`config.mk`:
```
export PLATFORM = ihp-sg13g2
export DESIGN_NAME = fifo_puerto
export DESIGN_NICKNAME = d
export VERILOG_FILES = /design/src/rtl/fifo_puerto.sv
export SDC_FILE = /design/constraint.sdc
export NUM_CORES = 1
export LEC_CHECK = 0
export BUFFER_PORTS_ARGS = -buffer_cell sg13g2_buf_4
export CAP_MARGIN = 5
export CORE_MARGIN = 25
export CORE_UTILIZATION = 35
export CTS_CLUSTER_SIZE = 7
export DETAILED_ROUTE_END_ITERATION = 8
export PLACE_DENSITY_LB_ADDON = 0.1
export SLEW_MARGIN = 15
export SYNTH_ARGS = -nofsm -noshare
export SYNTH_HDL_FRONTEND = slang
export SYNTH_SLANG_ARGS = --single-unit
```
`constraint.sdc`:
```
create_clock -name clk -period 1.44 [get_ports clk]
set_input_delay 0.288 -clock clk [delete_from_list [all_inputs] [get_ports clk]]
set_output_delay 0.288 -clock clk [all_outputs]
set_load 0.01 [all_outputs]
```
`src/rtl/fifo_puerto.sv`:
```
//------------------------------------------------------------------------------
// fifo_puerto: register-based first-word-fall-through FIFO for one port, with
//              programmable almost-full/almost-empty thresholds and a sticky error.
// Revision: 1.0
//------------------------------------------------------------------------------
`default_nettype none

module fifo_puerto #(
  parameter int FIFO_WORD_SIZE = 10,
  parameter int FIFO_DEPTH     = 8,
  parameter int PTR_SIZE       = 3
) (
  input  logic                      clk,
  input  logic                      reset_L,
  input  logic                      push,
  input  logic                      pop,
  input  logic [FIFO_WORD_SIZE-1:0] data_in,
  input  logic [PTR_SIZE:0]         umbral_af,
  input  logic [PTR_SIZE:0]         umbral_ae,
  output logic [FIFO_WORD_SIZE-1:0] data_out,
  output logic                      empty,
  output logic                      full,
  output logic                      almostfull,
  output logic                      almostempty,
  output logic                      error,
  output logic [PTR_SIZE:0]         count
);

  localparam logic [PTR_SIZE:0]   c_depth   = FIFO_DEPTH[PTR_SIZE:0];
  localparam logic [PTR_SIZE:0]   c_cnt_one = {{PTR_SIZE{1'b0}}, 1'b1};
  localparam logic [PTR_SIZE-1:0] c_ptr_one = {{(PTR_SIZE-1){1'b0}}, 1'b1};

  logic [FIFO_WORD_SIZE-1:0] r_mem [FIFO_DEPTH];
  logic [PTR_SIZE-1:0]       r_wr_ptr;
  logic [PTR_SIZE-1:0]       r_rd_ptr;
  logic [PTR_SIZE:0]         r_count;
  logic                      r_error;

  logic w_wr_en;
  logic w_rd_en;
  logic w_fault;

  // A pop frees a slot in the same edge, so a full FIFO still accepts push+pop.
  assign w_wr_en = push & (~full | pop);
  assign w_rd_en = pop & ~empty;
  assign w_fault = (push & full & ~pop) | (pop & empty);

  always_ff @(posedge clk) begin
    if (!reset_L) begin
      r_wr_ptr <= '0;
      r_rd_ptr <= '0;
      r_count  <= '0;
      r_error  <= 1'b0;
    end else begin
      if (w_wr_en) begin
        r_mem[r_wr_ptr] <= data_in;
        r_wr_ptr        <= r_wr_ptr + c_ptr_one;
      end
      if (w_rd_en) begin
        r_rd_ptr <= r_rd_ptr + c_ptr_one;
      end
      if (w_wr_en && !w_rd_en) begin
        r_count <= r_count + c_cnt_one;
      end else if (w_rd_en && !w_wr_en) begin
        r_count <= r_count - c_cnt_one;
      end
      if (w_fault) begin
        r_error <= 1'b1;
      end
    end
  end

  // Status is decoded from the registered occupancy only; thresholds act live.
  always_comb begin
    count       = r_count;
    error       = r_error;
    empty       = (r_count == '0);
    full        = (r_count == c_depth);
    almostfull  = (r_count >= umbral_af);
    almostempty = (r_count <= umbral_ae);
    data_out    = empty ? '0 : r_mem[r_rd_ptr];
  end

endmodule

`default_nettype wire

```
# == After elaboration in Yosys (flattened, before gate mapping) ==
# Memories as Yosys holds them, arrays and structs flattened. A register that Yosys moved wholly into a read port is not among the register bits.
# Index checks and enable logic that the tools add are counted.
# classes
n_reduce_logical,6
n_bitwise,10
n_eq_ne,1
n_addsub,4
n_lt_le_gt_ge,2
n_mux,8
# ops
op,n
$mux 10,1
$mux 4,2
$add 3x1->3 const B,2
$mux 3,2
$and 1x1->1,5
$add 4x1->4 const B,1
$eq 4x4->1 const B,1
$ge 4x4->1,1
$le 4x4->1,1
$logic_not 4->1,1
$sub 4x1->4 const B,1
$mux 1,3
$not 1->1,3
$logic_and 1x1->1,2
$logic_not 1->1,2
$or 1x1->1,2
$reduce_bool 2->1,1
# word_totals
wordCells,36
mem_bits_rw,80
register_bits,11
input_bits,22
n_memories,1
out_inout_bits,19
# memory_table
name,words,word_bits,rd,rd_ports_with_merged_regs,write_ports,line,text
r_mem,8,10,1,1,1,33,logic [FIFO_WORD_SIZE-1:0] r_mem [FIFO_DEPTH];

# == Longest topological paths before layout ==
# Gate-level depths: netlist of run 1.
# depth
ltp_word,8
mapped_depth,7

# == Worst setup path before layout of run 1 ==
# No wires, ideal clock.
# synth_path
path_type,flip-flop to output port
start,"register r_count[0], in the netlist count[0]"
end,output data_out[0]
t_required_ns,1.152
slack_ns,0.257
path_stages_with_launch,8
arrival_ns,0.895
path_cell_list,dfrbpq_1 > buf_4 > or4_1 > buf_2 > nand2_1 > buf_2 > nor2b_1 > a21o_1
# synth_between
elab_chain_len,2
# synth_rtl
element,line,text
start: declaration,36,logic [PTR_SIZE:0] r_count;
start signal: assignment,63,r_count <= r_count + c_cnt_one;
start signal: assignment,65,r_count <= r_count - c_cnt_one;
$logic_not 4->1,77,empty = (r_count == '0);
$mux 10,81,data_out = empty ? '0 : r_mem[r_rd_ptr];
end: declaration,20,"output logic [FIFO_WORD_SIZE-1:0] data_out,"
# Every way passes these cells.

# == Final worst setup path of run 1 ==
# layout_path
start,"register r_count[3], in the netlist count[3]"
end,output data_out[3]
# Same word-level chain as after synthesis.

==> out/metrics.cfg, run 1 <==
[finish]
finalInstanceArea_um2=10550
final_cell_mix=94 x tiehi, 91 x dfrbpq_1, 80 x mux2_1
drive_gt1_share_pct=18.50
fillers=1350
final_common_cell=tiehi
layout.cells.non_filler=508
diodes=0
final_nets=530
area_growth_syn_to_layout_pct=25.78

[yosys]
synth_compound_area_share_pct=4.477
ys_ff_latch=94
synth_flop_cell=dfrbpq_1
synth_cell_types=33
synth_xor_area_share_pct=1.038
synth.area.top_cells=dfrbpq_1 55%, mux2_1 17%, mux4_1 9.1%
ys_seq_area_share_pct=54.90
synth_top_area_share_pct=54.90
synthSimpleGateAreaFrac_pct=7.528
netlist_instances=347
syn_avg_cell_area_um2=24.17
synthMuxAreaShare_pct=26.39
yosys_warnings=1
syn_area_um2=8388
synth_comb_area_leader=multiplexers
yosys.area.top_type=dfrbpq_1

[setup_path]
cp_max_fo=6
regToRegStartpoint=count[1]$_SDFFE_PN0P_
worstPathArrival_ns=1.16
critPathLaunchType=flip-flop
crit_path_end_kind=output pin
crit_type=reg -> out
ff2ff_path_depth=7
rrSetupSlack_ns=0.21
startpoint=count[3]$_SDFFE_PN0P_
cp.required_ns=1.15
crit_end=data_out[3]
timing.rr.end=r_mem[4][7]$_DFFE_PP_

[floorplan]
taps=0
die_h_um=204.8
rows=40
dieArea_um2=41950
start_util_pct=36.00
ios=41
core_area_um2=23300
die_x_um=204.8

[clocking]
ctsRootBufferMaster=buf_8
path_clk_slew_ns=0.03
cts-htree-levels=4
hold_buffers=0
numCtsBuffers=17
clock-sinks=94
clockBufferDepth=2
clk_latency_ns=0.30
cts_tree=built

[global_route]
grt_use_total_pct=4.886
grt_pass1_vias=3115
antenna_found_initial=0
overflow=0
grt_pass1_wl_mm=22.29
grt_max_degree=17

[timing]
fin_crit_sh_pct=100.4
fin_ws_ns=-0.006061
fin_tns_setup_ns=-0.006061
drv_fanout=1
relSlewSlack_pct=88.97
fin_skew_ns=0.009129
hold_ws_ns=0.1883
max_slew.worst_pin.slew_ns=0.2765
rsz0062_at_grt=yes
period_minus_slack_ns=1.446
max_freq_mhz=691.5
setup_violations=1
slew_violations=0
hold_viol_final=0

[drt]
drtPass1Iterations=4
vias=2857
drt-vias-per-instance=5.624
wire_per_inst_um=29.05
drt_drc_violations_left=0
wl_mm=14.76
drt_iter0_markers=140
antenna_left=0

[place]
place.gp.congestion=0.4758
hpwl_mm=11.04
post-place-ws_ns=0.1146
placedCellCount=483
placement.io_buffers=40
dpl-instance-area_um2=9567

[power_and_ir_drop]
ir_drop_uv=5029
p_int_uw=6209
clockPowerShare_pct=33.2
p_sw_uw=1151
power.density_nw_per_um2=697.6
pwr-share-comb_pct=10.0
sw_frac_of_total_pct=15.63
power_frac_seq_pct=56.8
power.leakage_uw=0.8685

[outcome]
violations=max-fanout violations, negative setup slack
status=finished with violations

[run]
cap_violations=0

[min_path]
min_path_type=in -> reg

==> layer usage <==
metal	GRT usage [%]	routed length [um]
Metal4	0	47
Metal3	8.124	6642
Metal5	0	0
Metal2	11.80	8068
==> state kept, by name (all words and copies together) (netlist names), named ones only <==
signal	flops
r_wr_ptr	3
count	4
error	1
r_rd_ptr	3
r_mem	80
==> how the worst min path moves through the flow <==
stage                                     endpoint          startpoint  cells after the start  slack [ns]
after floorplan                 error$_SDFFE_PN0P_  error$_SDFFE_PN0P_                      2        0.29
after global placement          error$_SDFFE_PN0P_  error$_SDFFE_PN0P_                      2        0.28
after detailed placement        error$_SDFFE_PN0P_  error$_SDFFE_PN0P_                      2        0.29
after CTS                 r_wr_ptr[2]$_SDFFE_PN0P_             reset_L                      3        0.17
after global routing         r_mem[5][4]$_DFFE_PP_          data_in[4]                      2        0.17
final                     r_wr_ptr[2]$_SDFFE_PN0P_             reset_L                      3        0.19
==> kinds of logic after synthesis <==
| family | after synthesis |
|---|---|
| multiplexers | 100 |
| flip-flops | 94 |
| AND/OR/NAND/NOR | 68 |
| buffers and inverters | 44 |
| AO/OA/AOI/OAI | 34 |
| XOR/XNOR | 6 |
| other | 1 |
==> layout make-up <==
cell class	count	area, um^2	share of cell area [%]
tie cells	94	682.2	6.466
multi-input cells	208	3317	31.44
clock inverters	2	10.89	0.1032
flip-flops and latches	94	4610	43.70
repair buffers	83	1123	10.64
clock buffers	17	749.3	7.102
inverters	10	58.06	0.5503
==> worst max-delay path: stages (launching register included) <==
cell and delay [ns]:
dfrbpq_2 0.18, or4_1 0.25, inv_2 0.05, nor2_2 0.07
buf_8 0.10, a21o_1 0.13, buf_4 0.08
==> power groups by stage <==
| stage | combinational, uW | clock, uW | sequential [uW] |
|---|---|---|---|
| final | 735 | 2440 | 4180 |
| after global routing | 805 | 2590 | 4210 |
| after CTS | 742 | 2490 | 4190 |
| after detailed placement | 717 | 0 | 4220 |
| after global placement | 710 | 0 | 4210 |
| after floorplan | 554 | 0 | 4160 |
==> synthesized netlist by cell type, types with 7 or more instances <==
cell type   n
nor2_1     11
a21o_1     12
a21oi_1    11
buf_1      18
inv_1      10
mux2_1     80
nor2b_1    17
buf_8       8
mux4_1     20
dfrbpq_1   94
nand2_1     7
==> what timing repair did <==
item                                    CTS  global route
endpoints found under the setup margin   13            13
resized for setup                        24             6
setup buffers                             5             1
pin swaps                                 4             5
==> stage by stage <==
stage | utilization, % | power (uW)
final | 45.29 | 7360
after global routing | 45.29 | 7613
after CTS | 45.18 | 7423
after detailed placement | 41.07 | 4933
after global placement | 41.07 | 4925
after floorplan | - | 4716
Note: power is estimated with default switching activity, not from simulation.
==> inputs of run 2 (changes only) <==
--- a/config.mk
+++ b/config.mk
@@ -7,7 +7,7 @@
 export LEC_CHECK = 0
 export BUFFER_PORTS_ARGS = -buffer_cell sg13g2_buf_4
 export CAP_MARGIN = 5
-export CORE_MARGIN = 25
+export CORE_MARGIN = 20
 export CORE_UTILIZATION = 35
 export CTS_CLUSTER_SIZE = 7
 export DETAILED_ROUTE_END_ITERATION = 8
==> constraint.sdc (replaced) <==
create_clock -name clk -period 1.55 [get_ports clk]
set_input_delay 0.31 -clock clk [delete_from_list [all_inputs] [get_ports clk]]
set_output_delay 0.31 -clock clk [all_outputs]
set_load 0.01 [all_outputs]
==> run 2 against run 1 <==
The flow finishes with violations (max-fanout violations); sequential power is 7.2% lower; wire length is 2.2% lower; clock power shrank 7%; total power fell by 7.2%; critical path depth rose by 1; via count shrank 1.1%; worst setup slack improved by 0.028 ns; utilization fell by 0.20 points; register-to-register slack improved by 0.13 ns; highest routed layer is now Metal5; non-clock buffer count grew 3.
==> out/metrics.cfg, run 2 (synthesis gave the netlist of run 1 again) <==
[floorplan]
die_x_um=194.8
start_util_pct=35.89
core_area_um2=23370
ios=41
taps=0
dieArea_um2=37950
rows=40
die_h_um=194.8

[timing]
fin_crit_sh_pct=98.61
max_slew.worst_pin.slew_ns=0.3601
max_freq_mhz=654.3
fin_tns_setup_ns=0
fin_skew_ns=0.006155
setup_violations=0
rsz0062_at_grt=yes
hold_ws_ns=0.2206
drv_fanout=1
hold_viol_final=0
period_minus_slack_ns=1.528
slew_violations=0
relSlewSlack_pct=85.64

[clocking]
path_clk_slew_ns=0.03
cts_tree=built
cts-htree-levels=4
ctsRootBufferMaster=buf_8
clock-sinks=94
clk_latency_ns=0.30
hold_buffers=0
clockBufferDepth=2
numCtsBuffers=17

[global_route]
grt_max_degree=17
grt_pass1_vias=3157
grt_use_total_pct=5.375
overflow=0
antenna_found_initial=0
grt_pass1_wl_mm=22.44

[power_and_ir_drop]
pwr-share-comb_pct=10.1
ir_drop_uv=11780
power.leakage_uw=0.8780
power.density_nw_per_um2=648.3
p_int_uw=5777
sw_frac_of_total_pct=15.43
power_frac_seq_pct=56.8
p_sw_uw=1054
clockPowerShare_pct=33.1

[setup_path]
crit_end=data_out[0]
startpoint=count[2]$_SDFFE_PN0P_
cp_max_fo=6
regToRegStartpoint=count[2]$_SDFFE_PN0P_
crit_path_end_kind=output pin
cp.required_ns=1.24
critPathLaunchType=flip-flop
rrSetupSlack_ns=0.34
worstPathArrival_ns=1.22
crit_type=reg -> out
timing.rr.end=r_mem[5][3]$_DFFE_PP_
ff2ff_path_depth=7

[drt]
metal2_length_mm=7.760
drt_iter0_markers=71
vias=2825
wl_mm=14.43
drt-vias-per-instance=5.528
metal4WireLength_um=155
drtPass1Iterations=4
wire_per_inst_um=28.23
antenna_left=0
drt_drc_violations_left=0
metal3_length_mm=6.474

[place]
placement.io_buffers=40
place.gp.congestion=0.5380
hpwl_mm=10.72

[outcome]
status=finished with violations
violations=max-fanout violations

[finish]
final_nets=533
drive_gt1_share_pct=17.42
top_register=r_mem
diodes=0
largest_register_ffs=80
utilization_pct=45.09
final_common_cell=tiehi
final_cell_mix=94 x tiehi, 91 x dfrbpq_1, 80 x mux2_1
area_growth_syn_to_layout_pct=25.63
fillers=1342

[run]
cap_violations=0

[min_path]
min_path_type=in -> reg

run 2: area by class of cell:
class | count | area, um^2 | area share (%)
sequential | 94 | 4610 | 43.75
clock buffer | 17 | 749.3 | 7.111
tie | 94 | 682.2 | 6.474
multi-input combinational | 208 | 3328 | 31.58
timing repair buffer | 86 | 1103 | 10.47
clock inverter | 2 | 10.89 | 0.1033
inverter | 10 | 54.43 | 0.5165
run 2: worst min-delay path by stage:
stage,startpoint,end,slack [ns],cells after the start
2_1_floorplan,error$_SDFFE_PN0P_,error$_SDFFE_PN0P_,0.29,2
3_3_place_gp,error$_SDFFE_PN0P_,error$_SDFFE_PN0P_,0.28,2
3_5_place_dp,error$_SDFFE_PN0P_,error$_SDFFE_PN0P_,0.31,2
4_1_cts,reset_L,r_wr_ptr[2]$_SDFFE_PN0P_,0.20,3
5_1_grt,data_in[8],r_mem[5][8]$_DFFE_PP_,0.20,2
6_report,reset_L,r_wr_ptr[2]$_SDFFE_PN0P_,0.22,3
run 2: power groups by stage:
stage / Sequential [uW] / Combinational (uW) / Clock (uW)
2_1_floorplan: 3870 / 515 / 0
3_3_place_gp: 3910 / 661 / 0
3_5_place_dp: 3920 / 658 / 0
4_1_cts: 3890 / 672 / 2310
5_1_grt: 3910 / 757 / 2410
6_report: 3880 / 688 / 2260
run 2: metal layers:
layer / part of all wire, % / track usage [%] / vias to the layer above
Metal4: 1.1 / 0 / 6
Metal1: - / - / 1560
Metal2: 54 / 13.14 / 1224
Metal5: 0.26 / 0 / -
Metal3: 45 / 8.829 / 35
run 2: stage by stage:
step / std cells / power (uW) / setup WS (ns) / instance area (um^2)
6_report: 511 / 6831 / 0.02154 / 10540
5_1_grt: 511 / 7074 / -0.07457 / 10540
4_1_cts: 507 / 6873 / -0.02537 / 10430
3_5_place_dp: 484 / 4574 / 0.1239 / 9573
3_3_place_gp: 484 / 4572 / 0.1331 / 9573
2_1_floorplan: 440 / 4382 / 0.3455 / 9063
run 2: worst max-delay path, stage by stage (launching register included):
cell      delay, ns
dfrbpq_2       0.18
or4_1          0.24
buf_2          0.10
nand2_2        0.06
buf_8          0.09
nor2b_2        0.03
a21o_2         0.15
buf_8          0.08
run 2: repair_timing:
item                       in CTS  in global routing
setup buffers                   4                  4
pin swaps                       1                  3
setup endpoints to repair      10                 12
gates resized for setup        15                 13
